===== config.mk =====
export PLATFORM = asap7
export DESIGN_NAME = link_rx_prim_flat
export DESIGN_NICKNAME = d
export VERILOG_FILES = /design/src/rtl/sata_link_pkg.sv /design/src/rtl/link_rx_prim_if.sv /design/src/rtl/link_prim_match.sv /design/src/rtl/link_rx_prim.sv /design/src/flat_wrapper.sv
export SDC_FILE = /design/constraint.sdc
export NUM_CORES = 1
export LEC_CHECK = 0
export BUFFER_PORTS_ARGS = -buffer_cell BUFx2_ASAP7_75t_R
export CORE_MARGIN = 1
export CORE_UTILIZATION = 55
export CORNER = TC
export DETAILED_ROUTE_END_ITERATION = 7
export PLACE_DENSITY = 0.82
export SYNTH_ARGS = -nofsm -noshare
export SYNTH_HDL_FRONTEND = slang
export SYNTH_SLANG_ARGS = --single-unit

===== constraint.sdc =====
# times in ps, capacitances in fF
create_clock -name clk -period 480 [get_ports clk]
set_input_delay 72 -clock clk [delete_from_list [all_inputs] [get_ports clk]]
set_output_delay 72 -clock clk [all_outputs]
set_load 5 [all_outputs]

===== src/rtl/sata_link_pkg.sv =====
// Shared SATA link-layer types: primitive codes, primitive dword values, K-mask.
package sata_link_pkg;

  typedef enum logic [4:0] {
    PRIM_NONE    = 5'd0,
    PRIM_ILLEGAL = 5'd1,
    PRIM_SYNC, PRIM_R_RDY, PRIM_R_IP, PRIM_R_OK, PRIM_R_ERR, PRIM_SOF, PRIM_EOF,
    PRIM_WTRM, PRIM_X_RDY, PRIM_HOLD, PRIM_HOLDA, PRIM_DMAT, PRIM_PMREQ_P,
    PRIM_PMREQ_S, PRIM_PMACK, PRIM_PMNAK, PRIM_ALIGN, PRIM_CONT
  } prim_e;

  typedef enum logic [1:0] {ST_IDLE, ST_NORMAL, ST_CONT} rx_state_e;

  localparam logic [3:0]  K_MASK     = 4'b0001;

  localparam logic [31:0] DW_ALIGN   = 32'h7B4A4ABC;
  localparam logic [31:0] DW_CONT    = 32'h9999AA7C;
  localparam logic [31:0] DW_SYNC    = 32'hB5B5957C;
  localparam logic [31:0] DW_R_RDY   = 32'h4A4A957C;
  localparam logic [31:0] DW_R_IP    = 32'h5555B57C;
  localparam logic [31:0] DW_R_OK    = 32'h3535B57C;
  localparam logic [31:0] DW_R_ERR   = 32'h5656B57C;
  localparam logic [31:0] DW_SOF     = 32'h3737B57C;
  localparam logic [31:0] DW_EOF     = 32'hD5D5B57C;
  localparam logic [31:0] DW_WTRM    = 32'h5858B57C;
  localparam logic [31:0] DW_X_RDY   = 32'h5757B57C;
  localparam logic [31:0] DW_HOLD    = 32'hD5D5AA7C;
  localparam logic [31:0] DW_HOLDA   = 32'h9595AA7C;
  localparam logic [31:0] DW_DMAT    = 32'h3636B57C;
  localparam logic [31:0] DW_PMREQ_P = 32'h1717B57C;
  localparam logic [31:0] DW_PMREQ_S = 32'h7575957C;
  localparam logic [31:0] DW_PMACK   = 32'h9595957C;
  localparam logic [31:0] DW_PMNAK   = 32'hF5F5957C;

endpackage


===== src/rtl/link_rx_prim_if.sv =====
// PHY-side dword stream plus decoded primitive/data stream for link_rx_prim.
// Counter signals exist only with LINK_RX_PRIM_STATS_EN defined.
interface link_rx_prim_if;
  import sata_link_pkg::*;

  logic        phy_ready;
  logic [31:0] data_in;
  logic [3:0]  charisk_in;
  logic [3:0]  err_in;
  logic        prim_valid;
  prim_e       prim_code;
  logic [31:0] data_out;
  logic        data_valid;
  logic        err_out;
  logic        cont_active;
`ifdef LINK_RX_PRIM_STATS_EN
  logic [15:0] align_cnt;
  logic [15:0] err_cnt;
  logic [15:0] cont_cnt;
`endif

  modport master (
    output phy_ready, data_in, charisk_in, err_in,
    input  prim_valid, prim_code, data_out, data_valid, err_out, cont_active
`ifdef LINK_RX_PRIM_STATS_EN
    , input align_cnt, err_cnt, cont_cnt
`endif
  );

  modport slave (
    input  phy_ready, data_in, charisk_in, err_in,
    output prim_valid, prim_code, data_out, data_valid, err_out, cont_active
`ifdef LINK_RX_PRIM_STATS_EN
    , output align_cnt, err_cnt, cont_cnt
`endif
  );
endinterface


===== src/rtl/link_prim_match.sv =====
// Combinational primitive lookup; anything that is not K=0001 plus a table hit is ILLEGAL.
module link_prim_match
  import sata_link_pkg::*;
(
  input  logic [31:0] data_in,
  input  logic [3:0]  charisk_in,
  output prim_e       prim_code
);
  always_comb begin
    prim_code = PRIM_ILLEGAL;
    if (charisk_in == K_MASK) begin
      case (data_in)
        DW_ALIGN:   prim_code = PRIM_ALIGN;
        DW_CONT:    prim_code = PRIM_CONT;
        DW_SYNC:    prim_code = PRIM_SYNC;
        DW_R_RDY:   prim_code = PRIM_R_RDY;
        DW_R_IP:    prim_code = PRIM_R_IP;
        DW_R_OK:    prim_code = PRIM_R_OK;
        DW_R_ERR:   prim_code = PRIM_R_ERR;
        DW_SOF:     prim_code = PRIM_SOF;
        DW_EOF:     prim_code = PRIM_EOF;
        DW_WTRM:    prim_code = PRIM_WTRM;
        DW_X_RDY:   prim_code = PRIM_X_RDY;
        DW_HOLD:    prim_code = PRIM_HOLD;
        DW_HOLDA:   prim_code = PRIM_HOLDA;
        DW_DMAT:    prim_code = PRIM_DMAT;
        DW_PMREQ_P: prim_code = PRIM_PMREQ_P;
        DW_PMREQ_S: prim_code = PRIM_PMREQ_S;
        DW_PMACK:   prim_code = PRIM_PMACK;
        DW_PMNAK:   prim_code = PRIM_PMNAK;
        default:    prim_code = PRIM_ILLEGAL;
      endcase
    end
  end
endmodule


===== src/rtl/link_rx_prim.sv =====
// SATA link RX first stage: classify dwords, drop ALIGN, expand CONTp, register outputs.
// Optional saturating counters enabled by LINK_RX_PRIM_STATS_EN.
module link_rx_prim
  import sata_link_pkg::*;
#(
  parameter int DATA_BYTE_WIDTH = 4
) (
  input logic          clk,
  input logic          rst,
  link_rx_prim_if.slave rx
);
  if (DATA_BYTE_WIDTH != 4) begin : g_bad_width
    $error("link_rx_prim: only DATA_BYTE_WIDTH = 4 is supported");
  end

  prim_e       match_code;
  rx_state_e   state_q, state_d;
  prim_e       last_q, last_d;
  prim_e       code_q, code_d;
  logic        pv_q, pv_d, dv_q, dv_d, err_q, err_d, cont_q, cont_d;
  logic [31:0] data_q, data_d;
  logic        is_align, is_data, any_err;

  link_prim_match u_match (
    .data_in    (rx.data_in),
    .charisk_in (rx.charisk_in),
    .prim_code  (match_code)
  );

  assign is_align = (match_code == PRIM_ALIGN);
  assign is_data  = (rx.charisk_in == 4'b0000);
  assign any_err  = |rx.err_in;

  always_comb begin
    state_d = state_q;
    last_d  = last_q;
    pv_d    = 1'b0;
    code_d  = PRIM_NONE;
    dv_d    = 1'b0;
    data_d  = '0;
    err_d   = 1'b0;
    if (!rx.phy_ready) begin
      state_d = ST_IDLE;
      last_d  = PRIM_NONE;
    end else if (state_q == ST_CONT) begin
      // Junk after CONTp is scrambled filler: repeat last_prim, ignore its err_in.
      if (!is_align) begin
        pv_d = 1'b1;
        if (is_data || match_code == PRIM_CONT) begin
          code_d = last_q;
        end else if (match_code == PRIM_ILLEGAL) begin
          code_d  = PRIM_ILLEGAL;
          err_d   = 1'b1;
          state_d = ST_NORMAL;
          last_d  = PRIM_NONE;
        end else begin
          code_d  = match_code;
          err_d   = any_err;
          last_d  = match_code;
          state_d = ST_NORMAL;
        end
      end
    end else begin
      // IDLE with phy_ready high decodes like NORMAL (last_prim is already NONE).
      state_d = ST_NORMAL;
      if (is_data) begin
        dv_d   = 1'b1;
        data_d = rx.data_in;
        err_d  = any_err;
      end else if (!is_align) begin
        pv_d = 1'b1;
        if (match_code == PRIM_ILLEGAL) begin
          code_d = PRIM_ILLEGAL;
          err_d  = 1'b1;
        end else if (match_code == PRIM_CONT) begin
          if (last_q != PRIM_NONE) begin
            code_d  = last_q;
            err_d   = any_err;
            state_d = ST_CONT;
          end else begin
            code_d = PRIM_ILLEGAL;
            err_d  = 1'b1;
          end
        end else begin
          code_d = match_code;
          err_d  = any_err;
          last_d = match_code;
        end
      end
    end
    cont_d = (state_d == ST_CONT);
  end

  always_ff @(posedge clk or posedge rst) begin
    if (rst) begin
      state_q <= ST_IDLE;
      last_q  <= PRIM_NONE;
      pv_q    <= 1'b0;
      code_q  <= PRIM_NONE;
      dv_q    <= 1'b0;
      data_q  <= '0;
      err_q   <= 1'b0;
      cont_q  <= 1'b0;
    end else begin
      state_q <= state_d;
      last_q  <= last_d;
      pv_q    <= pv_d;
      code_q  <= code_d;
      dv_q    <= dv_d;
      data_q  <= data_d;
      err_q   <= err_d;
      cont_q  <= cont_d;
    end
  end

  assign rx.prim_valid  = pv_q;
  assign rx.prim_code   = code_q;
  assign rx.data_valid  = dv_q;
  assign rx.data_out    = data_q;
  assign rx.err_out     = err_q;
  assign rx.cont_active = cont_q;

`ifdef LINK_RX_PRIM_STATS_EN
  logic [15:0] align_cnt_q, align_cnt_d, err_cnt_q, err_cnt_d, cont_cnt_q, cont_cnt_d;

  always_comb begin
    align_cnt_d = align_cnt_q;
    err_cnt_d   = err_cnt_q;
    cont_cnt_d  = cont_cnt_q;
    if (rx.phy_ready && is_align && align_cnt_q != 16'hFFFF) align_cnt_d = align_cnt_q + 16'd1;
    if (err_d && err_cnt_q != 16'hFFFF)                      err_cnt_d   = err_cnt_q + 16'd1;
    if (state_q != ST_CONT && state_d == ST_CONT && cont_cnt_q != 16'hFFFF)
      cont_cnt_d = cont_cnt_q + 16'd1;
  end

  always_ff @(posedge clk or posedge rst) begin
    if (rst) begin
      align_cnt_q <= '0;
      err_cnt_q   <= '0;
      cont_cnt_q  <= '0;
    end else begin
      align_cnt_q <= align_cnt_d;
      err_cnt_q   <= err_cnt_d;
      cont_cnt_q  <= cont_cnt_d;
    end
  end

  assign rx.align_cnt = align_cnt_q;
  assign rx.err_cnt   = err_cnt_q;
  assign rx.cont_cnt  = cont_cnt_q;
`endif
endmodule


===== src/flat_wrapper.sv =====
// flat-port wrapper written by rule: the top's interface ports become plain ports
module link_rx_prim_flat import sata_link_pkg::*;
#(
  parameter int DATA_BYTE_WIDTH = 4
)
  (clk, rst, rx_phy_ready, rx_data_in, rx_charisk_in, rx_err_in, rx_prim_valid, rx_prim_code, rx_data_out, rx_data_valid, rx_err_out, rx_cont_active);
  link_rx_prim_if rx_i ();
  input logic clk;
  input logic rst;
  input wire logic [$bits(rx_i.phy_ready)-1:0] rx_phy_ready;
  input wire logic [$bits(rx_i.data_in)-1:0] rx_data_in;
  input wire logic [$bits(rx_i.charisk_in)-1:0] rx_charisk_in;
  input wire logic [$bits(rx_i.err_in)-1:0] rx_err_in;
  output wire logic [$bits(rx_i.prim_valid)-1:0] rx_prim_valid;
  output wire logic [$bits(rx_i.prim_code)-1:0] rx_prim_code;
  output wire logic [$bits(rx_i.data_out)-1:0] rx_data_out;
  output wire logic [$bits(rx_i.data_valid)-1:0] rx_data_valid;
  output wire logic [$bits(rx_i.err_out)-1:0] rx_err_out;
  output wire logic [$bits(rx_i.cont_active)-1:0] rx_cont_active;
  assign rx_i.phy_ready = rx_phy_ready;
  assign rx_i.data_in = rx_data_in;
  assign rx_i.charisk_in = rx_charisk_in;
  assign rx_i.err_in = rx_err_in;
  assign rx_prim_valid = rx_i.prim_valid;
  assign rx_prim_code = rx_i.prim_code;
  assign rx_data_out = rx_i.data_out;
  assign rx_data_valid = rx_i.data_valid;
  assign rx_err_out = rx_i.err_out;
  assign rx_cont_active = rx_i.cont_active;
  link_rx_prim #(.DATA_BYTE_WIDTH(DATA_BYTE_WIDTH)) u_core (.clk(clk), .rst(rst), .rx(rx_i));
endmodule

==> results of run 1 <==
## stage by stage
step | worst slack (ps) | hold WS (ps) | instances | area (µm²)
floorplan | 88.0 | 72.0 | 417 | 48.9
global placement | 48.8 | 80.4 | 556 | 55.9
detailed placement | 43.7 | 80.4 | 556 | 55.9
CTS | 105 | 22.4 | 564 | 57.0
global route | 98.6 | 19.0 | 564 | 57.0
finish | 100 | 23.2 | 564 | 57.0
## layer usage
layer	global-route usage	share of wire
M2	0.197	0.32
M3	0.210	0.52
M4	0.0329	0.11
M5	0.0342	0.050
M6	0	0
M7	0	0
## sequential cells by signal, summed over array words and instances (netlist names)
signal                 count
u_core.rx.data_valid       1
u_core.state_q             1
u_core.rx.prim_code        5
u_core.rx.err_out          1
u_core.rx.cont_active      1
u_core.last_q              5
u_core.rx.data_out        32
u_core.rx.prim_valid       1
## logic make-up after synthesis
| family | share of synthesized area |
|---|---|
| DFF | 0.380 |
| and+or+nand+nor | 0.373 |
| other | 0.000934 |
| AOI/OAI and AO/OA | 0.160 |
| buffers and inverters | 0.0865 |
## power breakdown
part           switching [µW]  leakage (µW)  internal [µW]
Sequential              0.429       0.00678           66.4
Clock                    43.3      0.000728           15.1
Combinational            22.8        0.0368           11.2
Total                    66.4        0.0444           92.7
## final cells by class
| cell class | count | share of cell area |
|---|---|---|
| clock buffers | 5 | 0.00640 |
| inverters | 69 | 0.0532 |
| multi-input cells | 243 | 0.437 |
| well taps | 66 | 0.0338 |
| repair buffers | 84 | 0.108 |
| clock inverters | 3 | 0.0128 |
| flip-flops and latches | 47 | 0.313 |
| tie cells | 47 | 0.0361 |
## synth_stat cells (all sizes together)
library cell,instances
DFFASRHQN,47
OA31,3
AOI21,6
AO21,7
AND2,53
AO222,1
TIEHI,1
AND3,28
OR2,2
OR4,10
OR5,4
AO32,10
NOR2,11
OA211,5
NAND2,13
OAI21,4
NAND3,4
AND4,29
NOR3,3
AOI22,1
BUF,11
AND5,12
INV,69
AO22,3
OR3,9
OA21,25
## worst paths after layout
check                                      start                     end  slack (ps)  depth (start not counted)
hold / removal                     rx_data_in[4]   u_core.rx.data_out[4]          23                          2
hold reg to reg                 u_core.last_q[0]  u_core.rx.prim_code[0]          76                          2
min in group asynchronous                    rst   u_core.rx.data_out[1]          50                          2
setup / recovery                  rx_data_in[23]       u_core.state_q[0]         100                         10
max in group asynchronous                    rst  u_core.rx.data_out[27]         381                          2
setup reg to reg           u_core.rx.cont_active  u_core.rx.data_out[31]         196                          5
==> run summary, run 1 <==
Worst EP required: 522 ps
# rows: 33
Most frequent cell on the critical path: AND5x1
Maximum vdd drop: 1.03 mV
Critical path arrival: 422 ps
Cells after Synth: 371
Via count: 3871
Max FO, Critical Path: 11
Largest cells by area after synthesis: DFFASRHQNx1, AND2x2, INVx1, AND4x1, OA21x2
Clock Tree Root: BUFx2
First-pass GRT wire length: 1600 µm
GRT Util Overall: 0.0974
Setup TNS: 0 ps
Die height: 11.2 µm
Vias in the first global route: 3605
CTS clock-pin slew for the worst setup and hold paths: 50 ps
Leak Pwr: 0.0444 µW
Outcome: complete, no violations
Core Region: 81.8 µm²
Final setup viols: 0
Slowest cell on crit path: NAND2x1
M3 Routed Length: 518 µm
Fraction of layout cells with a size suffix above 1: 0.382
Clock skew: 6.64 ps
Nets: 540
Cts bufs inserted: 5
Die X-Extent: 11.2 µm
Total power: 159 µW
Routed WL per cell: 1.77 µm
Slew HR: 0.359
# diodes: 0
ANT nets after route: 0
RSZ-0062 raised after global routing: no
CP bufs+invs: 1
Worst Tran Pin Value: 205 ps
Clk sinks: 47
Top Family by Delay on Critical Path: simple AND/OR/NAND/NOR gates
Area grow syn2layout: 21.7%
Starting DRT DRC Count: 96
Max-slew violations: 0
Area taken by multi-input logic gates: 24.9 µm²
WL M2: 318 µm
Final core utilization: 0.697
Post-CTS Setup Inserts: 0
H-Tree Level Count: 2
Hold-fix buffers, CTS: 0
Peak per-stage delay on the critical path: 46 ps
Post-Syn Area: 46.8 µm²
Worst skew pair latency: 59 ps
First-pass DRT Iterations: 4
Final Hold Fails: 0
Die ar.: 126 µm²
Critical-path cell list: BUFx2 -> NOR2x2 -> AND5x1 -> AND5x1 -> AO222x2 -> OR4x1 -> AND2x2 -> NAND2x1 -> AND3x1 -> OA21x2
Fin crit period: 380 ps
Initial Util: 0.573
Cell variety after synth: 34
Final Wtd Congestion: 0.627
Via/cell ratio: 6.86
Ports: 84
Commonest non-fill, non-tap cell in the layout: BUFx2
Largest buffer count on any clock path: 2
Commonest cells after routing, fill and taps aside: BUFx2, INVx1, AND2x2
Layout fillers: 502
Routed WL: 998 µm
Register area share after synthesis: 0.380
Post-DP HPWL: 811 µm
Cell taking the most area after synthesis: DFFASRHQNx1
Post-synthesis register bit count: 47
CTS tree: built
Syn Area/Cell: 0.126 µm²
Largest net degree at the start of global routing: 48
Synth Warn #: 1
DR WL M4: 111 µm
DRC Markers: 0
Maxcap violations: 0
Synth top area share: 0.380
Worst Hold Class: in2reg
# port buffers: 83
Fmax: 2630 MHz
Tcrit/Tclk final: 0.791
CP Class: in2reg
Pwr dens: 2790 nW/µm²
Resized Gates After CTS: 0
Remaining Overflow, GRT: 0
Crit end category: flop
FF/Latch Area: 17.8 µm²
CP startpoint kind: primary input
Note: power is estimated with default switching activity, not from simulation.
==> run 2, diff against run 1 <==
==> constraint.sdc (replaced) <==
# times in ps, capacitances in fF
create_clock -name clk -period 373 [get_ports clk]
set_input_delay 55.95 -clock clk [delete_from_list [all_inputs] [get_ports clk]]
set_output_delay 55.95 -clock clk [all_outputs]
set_load 5 [all_outputs]
==> run 2 against run 1 <==
Via count grew 6.3%. Design area increased by 8.2%. Clock power rose by 34%. Register-to-register slack lost 88 ps. Highest routed layer unchanged.
==> run summary, run 2 (synthesized netlist as in run 1, its figures left out) <==
Starting DRT DRC Count: 65 (-32%)
Worst Tran Pin Value: 204 ps (-0.973 ps)
Peak per-stage delay on the critical path: 44 ps (-3 ps)
DR WL M4: 136 µm (+23%)
Most frequent cell on the critical path: OA21x2
Largest register FFs: 32 (unchanged)
Top Family by Delay on Critical Path: simple AND/OR/NAND/NOR gates
Remaining Overflow, GRT: 0 (unchanged)
DRC Markers: 0 (unchanged)
Reg2reg end: u_core.rx.data_out[20]
GRT Util Overall: 0.104 (+0.00614)
Tcrit/Tclk final: 0.911
Final Hold Fails: 0 (unchanged)
WHS Endpoint: u_core.rx.data_out[4]
Crit end category: flop
# diodes: 0 (unchanged)
Die X-Extent: 11.2 µm (unchanged)
Worst Hold Class: in2reg
CP bufs+invs: 1 (unchanged)
Vias in the first global route: 3781 (+4.9%)
Area grow syn2layout: 31.7%
Ports: 84 (unchanged)
Commonest non-fill, non-tap cell in the layout: BUFx2
CTS tree: built
Die height: 11.2 µm (unchanged)
Max-slew violations: 0 (unchanged)
Largest net degree at the start of global routing: 48 (unchanged)
Routed WL: 1050 µm (+5.0%)
Post-CTS Setup Inserts: 0 (unchanged)
Pwr dens: 3510 nW/µm² (+26%)
Hold Startpoint: rx_data_in[4]
Clock Tree Root: BUFx2
Final Wtd Congestion: 0.615 (-1.9%)
Core Region: 81.8 µm² (unchanged)
First-pass DRT Iterations: 4 (unchanged)
Max FO, Critical Path: 11 (unchanged)
RSZ-0062 raised after global routing: no
NetSw: 81.8 µW (+23%)
Slew HR: 0.362 (+0.00304)
Internal: 135 µW (+45%)
WL M2: 328 µm (+3.1%)
Post-DP HPWL: 878 µm (+8.4%)
ANT nets after route: 0 (unchanged)
CP Class: in2reg
Worst flop-to-flop path startpoint: u_core.rx.cont_active
Critical-path cell list: BUFx2 -> NOR2x1 -> AND3x1 -> OA21x2 -> OA211x2 -> OR4x1 -> OA21x2 -> NAND2x1 -> AND3x1 -> OA21x2
M3 Routed Length: 540 µm (+4.2%)
CP startpoint kind: primary input
Maximum vdd drop: 1.35 mV (+30%)
Fmax: 2940 MHz
First-pass GRT wire length: 1700 µm (+6.1%)
Worst Hold Path Cells: 2 (unchanged)
Nets: 595 (+10%)
Clk sinks: 47 (unchanged)
Die ar.: 126 µm² (unchanged)
Commonest cells after routing, fill and taps aside: BUFx2, INVx1, AND2x2
# rows: 33 (unchanged)
Via/cell ratio: 6.65 (-3.1%)
Final setup viols: 0 (unchanged)
Fraction of layout cells with a size suffix above 1: 0.443 (+0.0615)
Routed WL per cell: 1.69 µm (-4.3%)
Total power: 216 µW (+36%)
Hold-fix buffers, CTS: 0 (unchanged)
R2R depth: 5 (unchanged)
# port buffers: 83 (unchanged)
Critical path arrival: 380 ps (-41 ps)
Resized Gates After CTS: 0 (unchanged)
Worst EP required: 414 ps (-108 ps)
Cts bufs inserted: 5 (unchanged)
Worst skew pair latency: 56 ps (-3 ps)
CTS clock-pin slew for the worst setup and hold paths: 47 ps (-3 ps)
Setup TNS: 0 ps (unchanged)
H-Tree Level Count: 2 (unchanged)
Leak Pwr: 0.0531 µW (+20%)
Slowest cell on crit path: OR4x1
Register share of total power: 0.397 (-0.023)
Maxcap violations: 0 (unchanged)
Reg2Reg Setup Slack: 108 ps (-88 ps)
Comb pwr share: 0.243 (+0.030)
Largest buffer count on any clock path: 2 (unchanged)
Via count: 4116 (+6.3%)
Initial Util: 0.573 (unchanged)
Clock power frac: 0.360 (-0.007)
Clock skew: 4.87 ps (-1.76 ps)
Switch share: 0.378 (-0.0394)
Critical Path Stages: 10 (unchanged)
Outcome: complete, no violations
Fin crit period: 340 ps
-- run 2: worst max-delay path by stage --
stage	startpoint	end	slack (ps)
global route	rx_data_in[25]	u_core.state_q[0]	28
CTS	rx_data_in[25]	u_core.state_q[0]	38
detailed placement	rx_data_in[25]	u_core.state_q[0]	-23
global placement	rx_data_in[25]	u_core.state_q[0]	-16
finish	rx_data_in[25]	u_core.state_q[0]	33
floorplan	rx_data_in[24]	u_core.last_q[1]	3
-- run 2: layout make-up --
class                   instances  area, µm²
clock buffers                   6      0.569
clock inverters                 2      0.175
fillers                       451       20.1
inverters                      69       3.03
multi-input cells             243       24.9
flip-flops and latches         47       17.8
well taps                      66       1.92
tie cells                      47       2.06
repair buffers                139       11.2
-- run 2: through the flow --
| step | instance area [µm²] | utilization | std cells | setup slack, ps | hold WS [ps] |
|---|---|---|---|---|---|
| after detailed placement | 60.9 | 0.745 | 611 | -23.2 | 78.1 |
| after CTS | 61.7 | 0.754 | 619 | 37.9 | 9.00 |
| after global placement | 60.9 | 0.745 | 611 | -16.2 | 78.1 |
| final | 61.7 | 0.754 | 619 | 33.3 | 8.51 |
| after global routing | 61.7 | 0.754 | 619 | 28.0 | 4.45 |
| after floorplan | 48.9 | - | 417 | 2.61 | 62.7 |
-- run 2: power by group through the flow --
stage	Combinational, µW	Sequential (µW)	Clock [µW]
detailed placement	52.0	89.4	0
global route	55.0	86.1	83.9
global placement	51.3	89.4	0
finish	52.5	86.0	78.0
floorplan	27.4	89.4	0
CTS	52.1	86.0	78.7
-- run 2: worst reg2reg max path, delay by kind of cell, from the launching register on --
kind | cells | stage delay, ps
and+or+nand+nor | 3 | 135
buffers and inverters | 2 | 55
DFF | 1 | 62
-- run 2: layer usage --
metal  part of all wire  track usage  vias to the layer above
M6                    0            0                        0
M5                0.040       0.0302                        0
M1                    -            -                     1616
M3                 0.52        0.230                      322
M4                 0.13       0.0320                       55
M7                    0            0                        -
M2                 0.31        0.210                     2123
==> run 3, diff against run 2 <==
--- a/config.mk
+++ b/config.mk
@@ -6,6 +6,7 @@
 export NUM_CORES = 1
 export LEC_CHECK = 0
 export BUFFER_PORTS_ARGS = -buffer_cell BUFx2_ASAP7_75t_R
+export CORE_ASPECT_RATIO = 0.75
 export CORE_MARGIN = 1
 export CORE_UTILIZATION = 55
 export CORNER = TC
==> run 3 against run 2 <==
Clock skew grew 1.9 ps. Sequential share of layout area shrank 0.061 points. Count of clock-buffer cells in the layout shrank 1. Critical path depth grew 1. Sequential power is essentially flat. Combinational power grew 1%. Critical path type unchanged. Largest cell class unchanged.
==> run summary, run 3 (synthesized netlist as in run 1, its figures left out) <==
DR WL M4: 155 µm (+14%)
Max FO, Critical Path: 12 (+1)
Area grow syn2layout: 32.0%
Worst Tran Pin Value: 197 ps (-7.15 ps)
Commonest cells after routing, fill and taps aside: BUFx2, INVx1, BUFx3
Hold-fix buffers, CTS: 0 (unchanged)
Clock skew: 6.77 ps (+1.90 ps)
Max-slew violations: 0 (unchanged)
Routed WL: 1070 µm (+2.2%)
DRC Markers: 0 (unchanged)
Crit end category: flop
Clock Tree Root: BUFx2
Die ar.: 126 µm² (+0.31%)
Nets: 600 (+0.84%)
# port buffers: 83 (unchanged)
Die X-Extent: 12.7 µm (+13%)
Final Hold Fails: 0 (unchanged)
Total power: 211 µW (-2.6%)
Setup TNS: 0 ps (unchanged)
Via/cell ratio: 6.71 (+0.98%)
Pwr dens: 3410 nW/µm² (-2.8%)
M3 Routed Length: 479 µm (-11%)
CTS clock-pin slew for the worst setup and hold paths: 50 ps (+3 ps)
Vias in the first global route: 3814 (+0.87%)
H-Tree Level Count: 2 (unchanged)
Maximum vdd drop: 1.91 mV (+42%)
# rows: 29 (-12%)
Remaining Overflow, GRT: 0 (unchanged)
Slew HR: 0.384 (+0.0224)
Fraction of layout cells with a size suffix above 1: 0.448 (+0.00499)
Final hold slack: 6.40 ps (-2.11 ps)
Outcome: complete, no violations
Die height: 9.99 µm (-11%)
GRT Util Overall: 0.104 (+0.000569)
First-pass DRT Iterations: 4 (unchanged)
Final setup viols: 0 (unchanged)
WL M2: 392 µm (+20%)
Starting DRT DRC Count: 76 (+17%)
ANT nets after route: 0 (unchanged)
CP Class: in2reg
Fmax: 2920 MHz (-0.94%)
Tcrit/Tclk final: 0.919 (+0.00860)
Largest net degree at the start of global routing: 48 (unchanged)
Cts bufs inserted: 5 (unchanged)
Maxcap violations: 0 (unchanged)
Ports: 84 (unchanged)
Resized Gates After CTS: 0 (unchanged)
Final core utilization: 0.746 (-0.00823)
Core Region: 82.9 µm² (+1.3%)
Fin crit period: 343 ps (+3.21 ps)
Initial Util: 0.565 (-0.00746)
Largest register FFs: 32 (unchanged)
Worst Hold Class: in2reg
RSZ-0062 raised after global routing: no
First-pass GRT wire length: 1730 µm (+2.3%)
Critical path arrival: 384 ps (+4 ps)
Via count: 4136 (+0.49%)
# diodes: 0 (unchanged)
Worst skew pair latency: 59 ps (+3 ps)
CTS tree: built
Post-DP HPWL: 881 µm (+0.30%)
Commonest non-fill, non-tap cell in the layout: BUFx2
Largest buffer count on any clock path: 2 (unchanged)
Worst EP required: 414 ps (about the same)
Leak Pwr: 0.0533 µW (+0.32%)
Routed WL per cell: 1.74 µm (+2.7%)
Post-CTS Setup Inserts: 0 (unchanged)
CP startpoint kind: primary input
Clk sinks: 47 (unchanged)
Final Wtd Congestion: 0.599 (-2.7%)
-- run 3: cell count changes in the layout (fill, tap and decap cells not counted) --
cell          before  now
BUFx3             52   60
BUFx6f             4    1
INVx4              0    1
INVx5              1    0
BUFx10             1    0
CKINVDCx5p33       0    1
-- run 3: area by class of cell --
cell class,count,area (µm²)
Clock buffer,5,0.365
Clock inverter,3,0.481
Fill cell,446,21.1
Inverter,69,3.03
Multi-Input combinational cell,243,24.9
Sequential cell,47,17.8
Tap cell,58,1.69
Tie cell,47,2.06
Timing Repair Buffer,144,11.4
-- run 3: critical path, cell delays in order --
cell	delay, ps
BUFx2	17
INVx1	17
AND4x1	63
AND4x1	53
OA21x2	30
OR4x1	20
OA21x2	25
NAND2x1	31
BUFx3	32
AOI21x1	11
OA21x2	24
-- run 3: through the flow --
stage                     cells  instance area (µm²)  setup slack [ps]
after floorplan             417                 48.9              2.61
after global placement      608                 61.0             -26.0
after detailed placement    608                 61.0             -29.8
after CTS                   616                 61.8              33.3
after global routing        616                 61.8              22.7
final                       616                 61.8              30.1
-- run 3: layer usage --
| metal | up-vias | share of wire | global-route usage |
|---|---|---|---|
| M1 | 1626 | - | - |
| M2 | 2116 | 0.37 | 0.253 |
| M3 | 339 | 0.45 | 0.191 |
| M4 | 55 | 0.14 | 0.0346 |
| M5 | 0 | 0.042 | 0.0326 |
| M6 | 0 | 0 | 0 |
| M7 | - | 0 | 0 |
-- run 3: worst paths after layout --
| kind | from | to | slack [ps] | depth (start not counted) |
|---|---|---|---|---|
| max | rx_data_in[19] | u_core.last_q[3] | 30 | 11 |
| min | rx_data_in[3] | u_core.rx.data_out[3] | 6 | 2 |
| max reg2reg | u_core.rx.cont_active | u_core.rx.data_out[25] | 110 | 5 |
| min reg2reg | u_core.last_q[0] | u_core.rx.prim_code[0] | 67 | 2 |
| max in group asynchronous | rst | u_core.rx.data_out[18] | 294 | 2 |
| min in group asynchronous | rst | u_core.rx.prim_valid | 39 | 2 |
-- run 3: power breakdown --
group | internal [µW] | switching, µW
Combinational | 21.6 | 31.3
Sequential | 85.4 | 0.570
Clock | 18.4 | 53.4
Total | 125 | 85.3
